===== config.mk =====
export PLATFORM = asap7
export DESIGN_NAME = btn_input_conditioner
export DESIGN_NICKNAME = d
export VERILOG_FILES = /design/src/rtl/btn_pkg.sv /design/src/rtl/btn_debounce_ch.sv /design/src/rtl/btn_input_conditioner.sv
export SDC_FILE = /design/constraint.sdc
export NUM_CORES = 1
export LEC_CHECK = 0
export BUFFER_PORTS_ARGS = -buffer_cell BUFx2_ASAP7_75t_R
export CAP_MARGIN = 0
export CELL_PAD_IN_SITES_DETAIL_PLACEMENT = 1
export CELL_PAD_IN_SITES_GLOBAL_PLACEMENT = 2
export CORE_MARGIN = 1
export CORE_UTILIZATION = 45
export CORNER = TC
export CTS_CLUSTER_DIAMETER = 50
export CTS_CLUSTER_SIZE = 40
export DETAILED_ROUTE_END_ITERATION = 10
export GPL_TIMING_DRIVEN = 0
export PLACE_DENSITY = 0.79
export SKIP_LAST_GASP = 1
export SYNTH_ARGS = -nofsm -noshare
export SYNTH_HDL_FRONTEND = slang
export SYNTH_HIERARCHICAL = 1
export SYNTH_MINIMUM_KEEP_SIZE = 0
export SYNTH_SLANG_ARGS = --single-unit

===== constraint.sdc =====
# times in ps, capacitances in fF
create_clock -name Clk -period 280 [get_ports Clk]
set_input_delay 28 -clock Clk [delete_from_list [all_inputs] [get_ports Clk]]
set_output_delay 28 -clock Clk [all_outputs]
set_load 3 [all_outputs]

===== src/rtl/btn_pkg.sv =====
// Shared types, default timing and helpers for the push-button conditioner.
// Button index order doubles as arbitration priority (lowest index wins).
package btn_pkg;

  typedef enum logic [1:0] {
    BTN_UP    = 2'd0,
    BTN_DOWN  = 2'd1,
    BTN_LEFT  = 2'd2,
    BTN_RIGHT = 2'd3
  } btn_idx_e;

  localparam int NUM_BTNS = 4;

  // Defaults for a 25 MHz clock: 10 ms debounce, auto-repeat off.
  localparam int DEF_DEBOUNCE_CYCLES = 250000;
  localparam int DEF_REPEAT_DELAY    = 0;
  localparam int DEF_REPEAT_PERIOD   = 125000;

  function automatic int cnt_width(input int n);
    return (n > 1) ? $clog2(n) : 1;
  endfunction

  function automatic int max_int(input int a, input int b);
    return (a > b) ? a : b;
  endfunction

  // Isolates the lowest set bit, i.e. the highest-priority request.
  function automatic logic [NUM_BTNS-1:0] grant_first(input logic [NUM_BTNS-1:0] req);
    return req & (~req + NUM_BTNS'(1));
  endfunction

endpackage


===== src/rtl/btn_debounce_ch.sv =====
// One button channel: 2-FF synchroniser, debounce counter, stable level and
// a registered one-cycle event flag for each accepted press or auto-repeat.
module btn_debounce_ch
  import btn_pkg::*;
#(
  parameter int DEBOUNCE_CYCLES = DEF_DEBOUNCE_CYCLES,
  parameter int REPEAT_DELAY    = DEF_REPEAT_DELAY,
  parameter int REPEAT_PERIOD   = DEF_REPEAT_PERIOD
) (
  input  logic clk,
  input  logic rst_n,
  input  logic raw,
  output logic flag
);

  localparam int DW = cnt_width(DEBOUNCE_CYCLES);

  logic          sync1, sync2, stable;
  logic [DW-1:0] deb_cnt;
  logic          mismatch, deb_done, press, rep_fire;

  assign mismatch = (sync2 != stable);
  assign deb_done = mismatch && (deb_cnt == DW'(DEBOUNCE_CYCLES - 1));
  assign press    = deb_done && !sync2;

  // NOTE: all sequential state uses non-blocking assignments so every flop
  // samples the pre-edge value of its neighbours, which is what makes the
  // sync1 -> sync2 chain a real two-stage synchroniser.
  always_ff @(posedge clk or negedge rst_n) begin
    if (!rst_n) begin
      sync1   <= 1'b1;
      sync2   <= 1'b1;
      stable  <= 1'b1;
      deb_cnt <= '0;
    end else begin
      sync1 <= raw;
      sync2 <= sync1;
      if (!mismatch) begin
        deb_cnt <= '0;
      end else if (deb_done) begin
        stable  <= sync2;
        deb_cnt <= '0;
      end else begin
        deb_cnt <= deb_cnt + DW'(1);
      end
    end
  end

  if (REPEAT_DELAY > 0) begin : g_repeat
    localparam int RW = cnt_width(max_int(REPEAT_DELAY, REPEAT_PERIOD));

    logic [RW-1:0] rep_cnt;
    logic          rep_first;
    logic          held;
    logic [RW-1:0] target;

    // Held means low now and not being released on this edge.
    assign held     = !stable && !(deb_done && sync2);
    assign target   = rep_first ? RW'(REPEAT_DELAY - 1) : RW'(REPEAT_PERIOD - 1);
    assign rep_fire = held && (rep_cnt == target);

    always_ff @(posedge clk or negedge rst_n) begin
      if (!rst_n) begin
        rep_cnt   <= '0;
        rep_first <= 1'b1;
      end else if (press || !held) begin
        rep_cnt   <= '0;
        rep_first <= 1'b1;
      end else if (rep_fire) begin
        rep_cnt   <= '0;
        rep_first <= 1'b0;
      end else begin
        rep_cnt <= rep_cnt + RW'(1);
      end
    end
  end else begin : g_no_repeat
    assign rep_fire = 1'b0;
  end

  always_ff @(posedge clk or negedge rst_n) begin
    if (!rst_n) flag <= 1'b0;
    else        flag <= press || rep_fire;
  end

endmodule


===== src/rtl/btn_input_conditioner.sv =====
// Four debounced button channels, a fixed-priority arbiter (Up > Down >
// Left > Right) and a registered active-low one-cycle pulse per button.
module btn_input_conditioner
  import btn_pkg::*;
#(
  parameter int DEBOUNCE_CYCLES = DEF_DEBOUNCE_CYCLES,
  parameter int REPEAT_DELAY    = DEF_REPEAT_DELAY,
  parameter int REPEAT_PERIOD   = DEF_REPEAT_PERIOD
) (
  input  logic Clk,
  input  logic Rst_n,
  input  logic Btn_Up_Raw,
  input  logic Btn_Down_Raw,
  input  logic Btn_Left_Raw,
  input  logic Btn_Right_Raw,
  output logic Btn_Up,
  output logic Btn_Down,
  output logic Btn_Left,
  output logic Btn_Right
);

  logic [NUM_BTNS-1:0] raw;
  logic [NUM_BTNS-1:0] flags;
  logic [NUM_BTNS-1:0] grant;
  logic [NUM_BTNS-1:0] btn_q;

  assign raw[BTN_UP]    = Btn_Up_Raw;
  assign raw[BTN_DOWN]  = Btn_Down_Raw;
  assign raw[BTN_LEFT]  = Btn_Left_Raw;
  assign raw[BTN_RIGHT] = Btn_Right_Raw;

  for (genvar i = 0; i < NUM_BTNS; i++) begin : g_ch
    btn_debounce_ch #(
      .DEBOUNCE_CYCLES(DEBOUNCE_CYCLES),
      .REPEAT_DELAY   (REPEAT_DELAY),
      .REPEAT_PERIOD  (REPEAT_PERIOD)
    ) u_ch (
      .clk  (Clk),
      .rst_n(Rst_n),
      .raw  (raw[i]),
      .flag (flags[i])
    );
  end

  // Losing flags are simply dropped; nothing is queued for a later cycle.
  assign grant = grant_first(flags);

  always_ff @(posedge Clk or negedge Rst_n) begin
    if (!Rst_n) btn_q <= '1;
    else        btn_q <= ~grant;
  end

  assign Btn_Up    = btn_q[BTN_UP];
  assign Btn_Down  = btn_q[BTN_DOWN];
  assign Btn_Left  = btn_q[BTN_LEFT];
  assign Btn_Right = btn_q[BTN_RIGHT];

endmodule


* Word-level counts from Yosys, hierarchy flattened
Cells that the tools add are included.
** Word-level totals
- Register bits after elaboration :: 92
- Bits in latches :: 0
- Memory bits (writable) :: 0
- Memory bits (read-only) :: 0
- Output and inout bits :: 4
- Memories kept :: 0
** Cells by class
- Add/sub/neg operators :: 5
- Multiply operators :: 0
- Divide/modulo/power cells :: 0
- Magnitude comparators :: 0
- Eq/ne operators :: 8
- Shift operators :: 0
- Muxes and demuxes :: 8
- Bitwise logic cells :: 3
- Reductions and logical operators :: 16
** Operators with widths (number)
- 18-bit 2-to-1 mux :: 8
- 18-bit by 1-bit adder with 18-bit output (second input constant) :: 4
- 18-bit equality test (second input constant) :: 4
- 1-bit logical AND :: 8
- 4-bit NOT :: 2
- 2-bit AND reduction :: 4
- 4-bit by 1-bit adder with 4-bit output (second input constant) :: 1
- 4-bit bitwise AND :: 1
- 1-bit zero test :: 4
- 1-bit != test :: 4

* Depth between registers and ports, before layout
Gate-level depths: netlist of run 1.
- Depth after elaboration :: 4
- Depth in mapped cells :: 5

* Hierarchy
Netlist of run 1, hierarchy kept.
** By module, submodules not included
- btn_debounce_ch :: times used 4, cells each 105, area an instance 16.432 um^2, sequential area each 8.340 um^2
- btn_input_conditioner :: times used 1, cells each 15, area an instance 2.143 um^2, sequential area each 1.516 um^2

* Least setup slack after synthesis of run 1
OpenSTA, ideal clock, no wires.
- Kind :: flip-flop to flip-flop
- From :: reg g_ch[0].u_ch.deb_cnt[14]
- To :: reg g_ch[0].u_ch.deb_cnt[16]
- Arrival :: 241.2 ps
- Required time :: 271.5 ps
- Slack :: 30.3 ps
- Cell stages (with the launch flop) :: 5
- Clock period less this slack :: 249.7 ps
- Cells stage by stage :: DFFASRHQNx1 > OR4x1 > OR4x1 > OA31x2 > OA211x2
** On the way
- Word-level cells in the longest chain between the ends :: 4
- Elaborated cells on any way between the ends :: 5
** Ends and longest elaborated chain
- start, declared :: line btn_debounce_ch.sv:19 : logic [DW-1:0] deb_cnt;
- start signal, assigned :: line btn_debounce_ch.sv:44 : deb_cnt <= deb_cnt + DW'(1);
- branches (longest 2 deep; another with 18-bit by 1-bit adder with 18-bit output)
- 18-bit 2-to-1 mux * :: line btn_debounce_ch.sv:40 : end else if (deb_done) begin
- 18-bit 2-to-1 mux * :: line btn_debounce_ch.sv:38 : if (!mismatch) begin
Mark *: on every way between the ends.
A chain may end at the register's enable or synchronous reset.

* Worst setup path in the final report of run 1
- From :: reg g_ch[3].u_ch.deb_cnt[14]
- To :: reg g_ch[3].u_ch.deb_cnt[16]
** On the way
- Word-level cells in the longest chain between the ends :: 4
- Elaborated cells on any way between the ends :: 5
** Ends and longest elaborated chain (line)
- start, declared :: btn_debounce_ch.sv:19
- start signal, assigned :: btn_debounce_ch.sv:44
- branches (longest 2 deep; another with 18-bit by 1-bit adder with 18-bit output)
- 18-bit 2-to-1 mux * :: btn_debounce_ch.sv:40
- 18-bit 2-to-1 mux * :: btn_debounce_ch.sv:38
Marked as above.

==> results of run 1 <==
==> area by class of cell <==
class	instances	area, um^2
plain buffers	8	0.642
inverters	59	2.58
repair buffers	30	2.87
fillers	982	69.6
clock buffers	12	1.24
flip-flops and latches	92	34.9
tie cells	92	4.02
well taps	90	2.62
multi-input cells	271	29.6
clock inverters	3	0.277
==> cells in the final DEF, fill, tap and decap left out, drive strengths merged, types with 12 or more instances in the layout <==
cell,synthesis,routed
NAND2,25,25
INV,59,62
AO31,12,12
DFFASRHQN,92,92
BUF,8,50
OAI21,16,16
TIEHI,5,92
OA21,16,16
OR4,25,25
AND3,48,48
OR5,12,12
OR3,33,33
NOR2,12,12
AND2,20,20
==> path summary, 6_finish.rpt <==
check / to / slack (ps) / depth (start not counted)
min in group Clk: g_ch[2].u_ch/sync1$_DFF_PN1_ / 11 / 4
max in group asynchronous: btn_q[2]$_DFF_PN1_ / 183 / 4
setup reg to reg: g_ch[3].u_ch/deb_cnt[16]$_DFF_PN0_ / 8 / 4
hold / removal: g_ch[1].u_ch/deb_cnt[5]$_DFF_PN0_ / 8 / 4
setup / recovery: g_ch[3].u_ch/deb_cnt[16]$_DFF_PN0_ / 8 / 4
hold reg to reg: g_ch[1].u_ch/sync2$_DFF_PN1_ / 42 / 1
==> per-stage QoR <==
step	util, %	power, uW
CTS	52.8	507
global route	53.1	520
global placement	50.6	287
floorplan	-	275
finish	53.1	502
detailed placement	51.1	291
==> registers in the layout (all words and copies together), names as in the netlist <==
name	count
g_ch.u_ch/sync2	4
g_ch.u_ch/flag	4
g_ch.u_ch/deb_cnt	72
btn_q	4
g_ch.u_ch/stable	4
g_ch.u_ch/sync1	4
==> layer usage <==
layer	GRT usage [%]	vias to the layer above	part of all wire (%)
M3	14.9	112	52
M1	-	1656	-
M7	0	-	0
M6	0	0	0
M5	2.39	0	2.2
M2	15.9	2513	41
M4	1.34	20	3.9
==> critical path, delay by kind of cell (launching register included) <==
family	cells	cell delay, ps
and+or+nand+nor	2	101
DFF	1	85
AOI/OAI and AO/OA	2	81
==> power by group through the flow <==
stage | registers [uW] | clock network, uW | logic (uW)
6_report | 242 | 215 | 44.8
4_1_cts | 242 | 220 | 44.5
3_5_place_dp | 250 | 0 | 41.0
2_1_floorplan | 249 | 0 | 26.1
5_1_grt | 243 | 229 | 48.1
3_3_place_gp | 250 | 0 | 37.0
==> logic make-up (layout without fill, tap and decap cells) <==
kind of cell              count (synthesis)  in the layout  share of synthesized area (%)
AOI/OAI and AO/OA                        64             64                           13.1
other                                     5             92                          0.322
and+or+nand+nor                         191            191                           26.5
buffers and inverters                    67            112                           4.75
xor gates and xnor gates                 16             16                           3.87
DFF                                      92             92                           51.4
==> repair_timing <==
| action | CTS | global route |
|---|---|---|
| endpoints found under the hold margin | 28 | 0 |
| hold buffers | 15 | 0 |
| endpoints found under the setup margin | 0 | 4 |
| setup buffers | 0 | 4 |
==> flow_summary.ini, run 1 <==
[timing]
tightest_slew_ps = 117
relSlewSlack_pct = 63.5
setup_viol = 0
period_needed_ps = 272
worst_slack_ps = 7.92
setup_tns_ps = 0
skew_ps = 4.55
hold_violations = 0
slew_violations = 0
grt_setup_unrepaired = no
clock.fmax_ghz = 3.68
holdWs_ps = 8.34
fin_crit_sh_pct = 97.2

[placement]
placed_cell_area_um2 = 75.7
dp.final_hpwl_um = 811
dp_slack_ps = 9.11
portBuffers = 9
place.gp.congestion = 0.508
dp.cells = 623

[route]
drc = 0
wl_m2_um = 475
dr.pass1.iters = 4
m3_length_um = 600
m4WireLength_um = 45
vias = 4301
first_iter_violations = 98
routed_wl_um = 1150
ant_nets = 0
wire_per_inst_um = 1.74
vias_per_cell = 6.55

[finish]
final_area_um2 = 78.7
drive_gt1_share_pct = 23.5
flow.area_growth_from_synthesis_pct = 15.9
finalNetCount = 569
diodes = 0
final_cells = 657

[power_and_ir_drop]
ir_drop_mv = 2.02
cellPowerDensity_nw_per_um2 = 6380
p_int_uw = 335
power_leakage_uw = 0.0507
switching_power_uw = 167
p_clk_share_pct = 42.8
p_sw_share_pct = 33.2
combPwrFrac_pct = 8.9
p_seq_share_pct = 48.2

[critical_path]
worst_path_most_repeated_cell = OR4x1
crit_type = reg2reg
path_max_fanout = 7
cpMaxStageDelayCell = DFFASRHQNx1
critPathMaxStageDelay_ps = 85
required_ps = 342
crit_path_end_kind = flip-flop
r2r_start = g_ch[3].u_ch/deb_cnt[14]$_DFF_PN0_
critPathLaunchType = flip-flop
crit_path_start = g_ch[3].u_ch/deb_cnt[14]$_DFF_PN0_
cp.arrival_ps = 334
worstPathCellList = OR4x1 > OR4x1 > OA31x2 > OA211x2

[global_routing]
grt_usage_pct = 7.08
grt_overflow_total = 0
grt_max_degree = 41
grt_first_pass_wirelength_um = 1920
grt_pass1_vias = 4208

[die]
core-area_um2 = 148
rows = 45
dieArea_um2 = 204
start_util_pct = 45.8
die_h_um = 14.3
ioPinCount = 10
die_width_um = 14.3

[synth]
ys_seq_area_share_pct = 51.4
synthFlopType = DFFASRHQNx1
synth_most_common_cell = DFFASRHQNx1
ys_ff_latch = 92
synth_area_leaders = DFFASRHQNx1, AND3x1, OR3x1, AO31x2, INVx1
yosys.area.top_type = DFFASRHQNx1
ys_async_sr_fraction_pct = 100
ys_top_cells_by_count = DFFASRHQNx1, INVx1, AND3x1
netlist_area_um2 = 67.9
synth.top_cell.area_share_pct = 51.4
yosysWarnings = 36
yosysUniqueCellTypes = 24
syn_area_per_cell_um2 = 0.156
syn_inst = 435

[clock_tree]
cts_resized = 0
clk_pin_slew_ps = 27
htree_levels = 3
clock_sink_count = 92
root_buffer = BUFx4
cts_tree = done
cts_buffer_depth = 2
worstSkewPairLatency_ps = 65
numCtsBuffers = 9

[status]
outcome = complete, no violations

[run]
cap_violations = 0

[worst_hold_path]
min_path_type = in2async
Note: power is estimated with default switching activity, not from simulation.
==> inputs of run 2 (changes only) <==
--- a/config.mk
+++ b/config.mk
@@ -5,18 +5,20 @@
 export SDC_FILE = /design/constraint.sdc
 export NUM_CORES = 1
 export LEC_CHECK = 0
+export ABC_AREA = 1
+export ABC_CLOCK_PERIOD_IN_PS = 280
 export BUFFER_PORTS_ARGS = -buffer_cell BUFx2_ASAP7_75t_R
 export CAP_MARGIN = 0
 export CELL_PAD_IN_SITES_DETAIL_PLACEMENT = 1
 export CELL_PAD_IN_SITES_GLOBAL_PLACEMENT = 2
 export CORE_MARGIN = 1
-export CORE_UTILIZATION = 45
+export CORE_UTILIZATION = 44
 export CORNER = TC
 export CTS_CLUSTER_DIAMETER = 50
 export CTS_CLUSTER_SIZE = 40
 export DETAILED_ROUTE_END_ITERATION = 10
 export GPL_TIMING_DRIVEN = 0
-export PLACE_DENSITY = 0.79
+export PLACE_DENSITY = 0.78
 export SKIP_LAST_GASP = 1
 export SYNTH_ARGS = -nofsm -noshare
 export SYNTH_HDL_FRONTEND = slang
==> run 2 against run 1 <==
  * Sequential share of layout area is 4.0 points lower
  * Clock skew barely moved
  * Worst setup slack better by 26 ps
  * Area after synthesis increased by 11%
  * Die area rose by 12%
  * Critical path type unchanged
  * Largest cell class is now multi-input combinational cells
  * Largest power group unchanged
==> flow_summary.ini, run 2 <==
[status]
outcome = complete, no violations

[global_routing]
grt_overflow_total = 0
use_m3_pct = 13.2
m2_usage_pct = 16.0
grt_max_degree = 38
gr-max-usage-layer = M2
use_m4_pct = 1.25
grt_first_pass_wirelength_um = 1980
grt_pass1_vias = 4346
grt_usage_pct = 6.63

[synth]
synthFlopType = DFFASRHQNx1
syn_inst = 512
ys_top_cells_by_count = DFFASRHQNx1, NAND2x1, NOR2x1
yosysUniqueCellTypes = 22
yosysWarnings = 36
synth_area_leaders = DFFASRHQNx1, NAND2x1, NOR2x1, AND3x1, NAND3x1
syn_area_per_cell_um2 = 0.147
synth.top_cell.area_share_pct = 46.2
netlist_area_um2 = 75.5
ys_async_sr_fraction_pct = 100
synth_most_common_cell = DFFASRHQNx1
ys_ff_latch = 92
yosys.area.top_type = DFFASRHQNx1
ys_seq_area_share_pct = 46.2

[clock_tree]
clk_pin_slew_ps = 25
clock_sink_count = 92
cts_buffer_depth = 2
worstSkewPairLatency_ps = 65
cts_resized = 0
htree_levels = 3
numCtsBuffers = 9
root_buffer = BUFx4
cts_tree = done
cts_setup_buffers = 0

[power_and_ir_drop]
ir_drop_mv = 1.99
power_leakage_uw = 0.0558
cellPowerDensity_nw_per_um2 = 6100

[critical_path]
crit_path_end_kind = flip-flop
cp.arrival_ps = 293
critPathLaunchType = flip-flop
required_ps = 327
path_max_fanout = 6
critPathMaxStageDelay_ps = 84
crit_type = reg2reg
cpMaxStageDelayCell = DFFASRHQNx1
worstPathCellList = NOR2x1 > NAND2x2 > NOR2x1 > AOI21x1 > INVx2 > AOI21x1

[die]
dieArea_um2 = 228
start_util_pct = 44.6
die_h_um = 15.1
ioPinCount = 10
die_width_um = 15.1
core-area_um2 = 169
rows = 48

[finish]
final_cell_mix = DFFASRHQNx1, TIEHIx1, NAND2x1, NOR2x1, INVx1
drive_gt1_share_pct = 20.9
flow.area_growth_from_synthesis_pct = 14.5
diodes = 0
final_cells = 737
top_register = g_ch.u_ch/deb_cnt
final_area_um2 = 86.4
largest_register_ffs = 72
finalNetCount = 643

[timing]
setup_viol = 0
skew_ps = 4.58
tightest_slew_ps = 105
relSlewSlack_pct = 67.2
hold_violations = 0
grt_setup_unrepaired = no
fin_crit_sh_pct = 88.1
slew_violations = 0
clock.fmax_ghz = 4.06
period_needed_ps = 247

[route]
wl_m2_um = 498
routed_wl_um = 1160
dr.pass1.iters = 4
m4WireLength_um = 46
first_iter_violations = 89
m3_length_um = 591
vias = 4410
wire_per_inst_um = 1.57
vias_per_cell = 5.98
ant_nets = 0
drc = 0

[run]
cap_violations = 0

[placement]
dp.cells = 706
placed_cell_area_um2 = 83.5
portBuffers = 9
dp.final_hpwl_um = 883
place.gp.congestion = 0.528

[worst_hold_path]
min_path_type = in2async
run 2: per-stage QoR:
stage	setup WS (ps)	hold slack, ps	utilization (%)	power (uW)	TNS [ps]
floorplan	55.2	1.33	-	278	0
global placement	-7.27	33.4	48.9	290	-79.3
detailed placement	32.0	33.5	49.3	294	0
CTS	32.4	7.77	51.0	533	0
global route	20.7	7.67	51.0	550	0
finish	33.5	10.4	51.0	527	0
run 2: metal layers:
layer	vias up	part of all wire (%)
M3	108	51
M4	20	4.0
M1	1749	-
M6	0	0
M7	-	0
M2	2533	43
M5	0	2.0
run 2: path summary, 6_finish.rpt:
| check | startpoint | end | slack [ps] | cells after the start |
|---|---|---|---|---|
| max | g_ch[2].u_ch/deb_cnt[2]$_DFF_PN0_ | g_ch[2].u_ch/deb_cnt[14]$_DFF_PN0_ | 33 | 6 |
| min reg2reg | g_ch[1].u_ch/sync1$_DFF_PN1_ | g_ch[1].u_ch/sync2$_DFF_PN1_ | 45 | 1 |
| max reg2reg | g_ch[2].u_ch/deb_cnt[2]$_DFF_PN0_ | g_ch[2].u_ch/deb_cnt[14]$_DFF_PN0_ | 33 | 6 |
| min in group Clk | Btn_Up_Raw | g_ch[0].u_ch/sync1$_DFF_PN1_ | 12 | 4 |
| min | Rst_n | btn_q[0]$_DFF_PN1_ | 10 | 4 |
| max in group asynchronous | Rst_n | g_ch[1].u_ch/sync1$_DFF_PN1_ | 180 | 5 |
run 2: repair_timing:
item	4_1_cts	5_1_grt
hold buffers	16	0
hold endpoints to repair	32	0
setup endpoints to repair	0	0
run 2: cell families after synthesis:
kind of cell	after synthesis	share of synthesized area [%]
xor+xnor	12	2.55
other cells	5	0.290
buf+inv	74	5.41
compound gates	48	7.42
flops	92	46.2
simple gates	281	38.1
run 2: report_power, final:
part           total [uW]  switching, uW  leakage [uW]  internal (uW)
logic                49.5           33.8        0.0399           15.6
registers             240           6.40        0.0137            234
clock network         237            124       0.00220            113
total                 527            164        0.0558            363
run 2: worst max-delay path, delay by kind of cell, from the launching register on:
| kind | cells | cell delay (ps) |
|---|---|---|
| AND/OR/NAND/NOR | 3 | 71 |
| AO/OA/AOI/OAI | 2 | 52 |
| flip-flops | 1 | 84 |
| buffers and inverters | 1 | 19 |
run 2: layout make-up:
| cell class | instances | area [um^2] |
|---|---|---|
| timing repair buffer | 27 | 2.60 |
| inverter | 66 | 3.21 |
| tap | 96 | 2.80 |
| clock buffer | 15 | 1.75 |
| multi-input combinational | 341 | 36.3 |
| buffer | 8 | 0.875 |
| sequential | 92 | 34.9 |
| fill | 1143 | 82.9 |
| tie | 92 | 4.02 |
==> inputs of run 3 (changes only) <==
--- a/config.mk
+++ b/config.mk
@@ -18,10 +18,8 @@
 export CTS_CLUSTER_SIZE = 40
 export DETAILED_ROUTE_END_ITERATION = 10
 export GPL_TIMING_DRIVEN = 0
-export PLACE_DENSITY = 0.78
+export PLACE_DENSITY = 0.79
 export SKIP_LAST_GASP = 1
 export SYNTH_ARGS = -nofsm -noshare
 export SYNTH_HDL_FRONTEND = slang
-export SYNTH_HIERARCHICAL = 1
-export SYNTH_MINIMUM_KEEP_SIZE = 0
 export SYNTH_SLANG_ARGS = --single-unit
==> run 3 against run 2 <==
  * Maximum frequency shrank 7.6%
  * Sequential share of layout area shrank 0.70 points
  * Synthesized cell count is 5.5% higher
  * Area after synthesis up 1.3%
  * Clock skew rose by 0.78 ps
  * Clock-buffer cell count down 4
  * Sequential power about the same
  * Largest power group is now the clock network
  * Register-to-register slack worse by 20 ps
  * Die area rose by 1.1%
  * Flip-flop and latch count unchanged
  * Global-route usage is 0.72 points higher
==> flow_summary.ini, run 3 <==
[status]
outcome = complete, no violations

[finish]
top_register = g_ch.u_ch.deb_cnt
flow.area_growth_from_synthesis_pct = 15.1
finalNetCount = 675
largest_register_ffs = 72
drive_gt1_share_pct = 18.0
fillerInstances = 1184
diodes = 0
final_cell_mix = DFFASRHQNx1, TIEHIx1, INVx1, NOR2x1, NAND2x1

[power_and_ir_drop]
ir_drop_mv = 2.21
power_uw = 534
cellPowerDensity_nw_per_um2 = 6070
power_leakage_uw = 0.0563

[critical_path]
crit_path_end_kind = flip-flop
crit_type = reg2reg
path_max_fanout = 6
required_ps = 329
critPathLaunchType = flip-flop
cp.arrival_ps = 316

[route]
ant_nets = 0
vias_per_cell = 6.20
dr.pass1.iters = 3
vias = 4777
routed_wl_um = 1290
drc = 0
wire_per_inst_um = 1.68
first_iter_violations = 101

[die]
core-area_um2 = 170
dieArea_um2 = 230
ioPinCount = 10
die_width_um = 15.2
die_h_um = 15.2
start_util_pct = 44.9
rows = 48

[timing]
fin_crit_sh_pct = 95.3
hold_violations = 0
skew_ps = 5.36
tightest_slew_ps = 119
slew_violations = 0
relSlewSlack_pct = 63.0
clock.fmax_ghz = 3.75
holdWs_ps = 7.90
setup_viol = 0
period_needed_ps = 267
grt_setup_unrepaired = no

[global_routing]
grt_max_degree = 37
grt_overflow_total = 0
m2_usage_pct = 17.3
use_m3_pct = 15.1
use_m4_pct = 1.28
grt_first_pass_wirelength_um = 2220
grt_pass1_vias = 4830
grt_usage_pct = 7.35
gr-max-usage-layer = M2

[placement]
dp.final_hpwl_um = 967
place.gp.congestion = 0.562
portBuffers = 9

[synth]
ys_top_cells_by_count = DFFASRHQNx1, INVx1, NOR2x1
ys_ff_latch = 92
yosys.area.top_type = DFFASRHQNx1
ys_seq_area_share_pct = 45.6
synth_area_leaders = DFFASRHQNx1, NOR2x1, NAND2x1, AND3x1, INVx1
yosysUniqueCellTypes = 28
synth.top_cell.area_share_pct = 45.6
netlist_area_um2 = 76.4
ys_async_sr_fraction_pct = 100
syn_area_per_cell_um2 = 0.142
synth_most_common_cell = DFFASRHQNx1
yosysWarnings = 1
synthFlopType = DFFASRHQNx1
syn_inst = 540

[clock_tree]
root_buffer = BUFx4
cts_buffer_depth = 2
worstSkewPairLatency_ps = 67
clk_pin_slew_ps = 31
cts_tree = done
clock_sink_count = 92
postCtsHoldBufs = 16
numCtsBuffers = 9
htree_levels = 3
cts_setup_buffers = 0
cts_resized = 0

[run]
cap_violations = 0

[worst_hold_path]
min_path_type = in2reg
run 3: path summary, 6_finish.rpt:
kind,start,to,slack [ps],cells after the start
worst max-delay path,g_ch[0].u_ch.deb_cnt[0]$_DFF_PN0_,g_ch[0].u_ch.deb_cnt[15]$_DFF_PN0_,13,8
worst max register to register,g_ch[0].u_ch.deb_cnt[0]$_DFF_PN0_,g_ch[0].u_ch.deb_cnt[15]$_DFF_PN0_,13,8
worst min register to register,g_ch[1].u_ch.sync1$_DFF_PN1_,g_ch[1].u_ch.sync2$_DFF_PN1_,45,1
min in group asynchronous,Rst_n,g_ch[0].u_ch.deb_cnt[14]$_DFF_PN0_,18,5
worst min-delay path,Btn_Down_Raw,g_ch[1].u_ch.sync1$_DFF_PN1_,8,4
max in group asynchronous,Rst_n,btn_q[3]$_DFF_PN1_,173,6
run 3: cells by family (layout without fill, tap and decap cells):
family / after synthesis / in the layout / share of synthesized area (%)
buffers and inverters: 86 / 129 / 5.21
xor gates and xnor gates: 13 / 13 / 2.73
AOI/OAI and AO/OA: 73 / 73 / 10.7
and+or+nand+nor: 275 / 275 / 35.7
other: 1 / 92 / 0.0572
DFF: 92 / 92 / 45.6
run 3: per-stage QoR:
step | setup TNS (ps) | cells | area, um^2 | setup slack (ps) | utilization (%)
after floorplan | 0 | 631 | 80.4 | 34.5 | -
final | 0 | 770 | 87.9 | 13.0 | 51.7
after global routing | 0 | 770 | 87.9 | 0.697 | 51.7
after global placement | -117 | 736 | 83.9 | -11.7 | 49.3
after CTS | 0 | 770 | 87.9 | 11.9 | 51.7
after detailed placement | 0 | 738 | 84.8 | 15.3 | 49.8
run 3: layer usage:
metal / share of wire [%] / routed length [um] / vias up
M7: 0 / 0 / -
M6: 0 / 0 / 0
M5: 1.9 / 24 / 0
M4: 3.9 / 50 / 19
M3: 51 / 660 / 109
M2: 43 / 556 / 2782
M1: - / - / 1867
run 3: power by group:
part	switching [uW]	leakage, uW	internal (uW)	total, uW
clock	147	0.00229	98.8	246
sequential	6.14	0.0137	233	240
combinational	32.5	0.0404	15.6	48.2
run 3: final cells by class:
class / count / area, um^2 / area share, %
multi-input combinational: 361 / 37.5 / 42.7
sequential: 92 / 34.9 / 39.7
tie: 92 / 4.02 / 4.58
inverter: 83 / 3.69 / 4.19
tap: 96 / 2.80 / 3.18
timing repair buffer: 27 / 2.71 / 3.08
clock buffer: 11 / 1.33 / 1.51
clock inverter: 5 / 0.700 / 0.796
buffer: 3 / 0.292 / 0.332
run 3: worst max-delay path: stages, from the launching register on:
cell,delay (ps)
DFFASRHQNx1,81
NOR2x2,23
NAND2x2,29
NOR2x2,24
NAND2x2,26
INVx2,21
NAND2x1,16
NAND2x1,13
NOR2x1,12
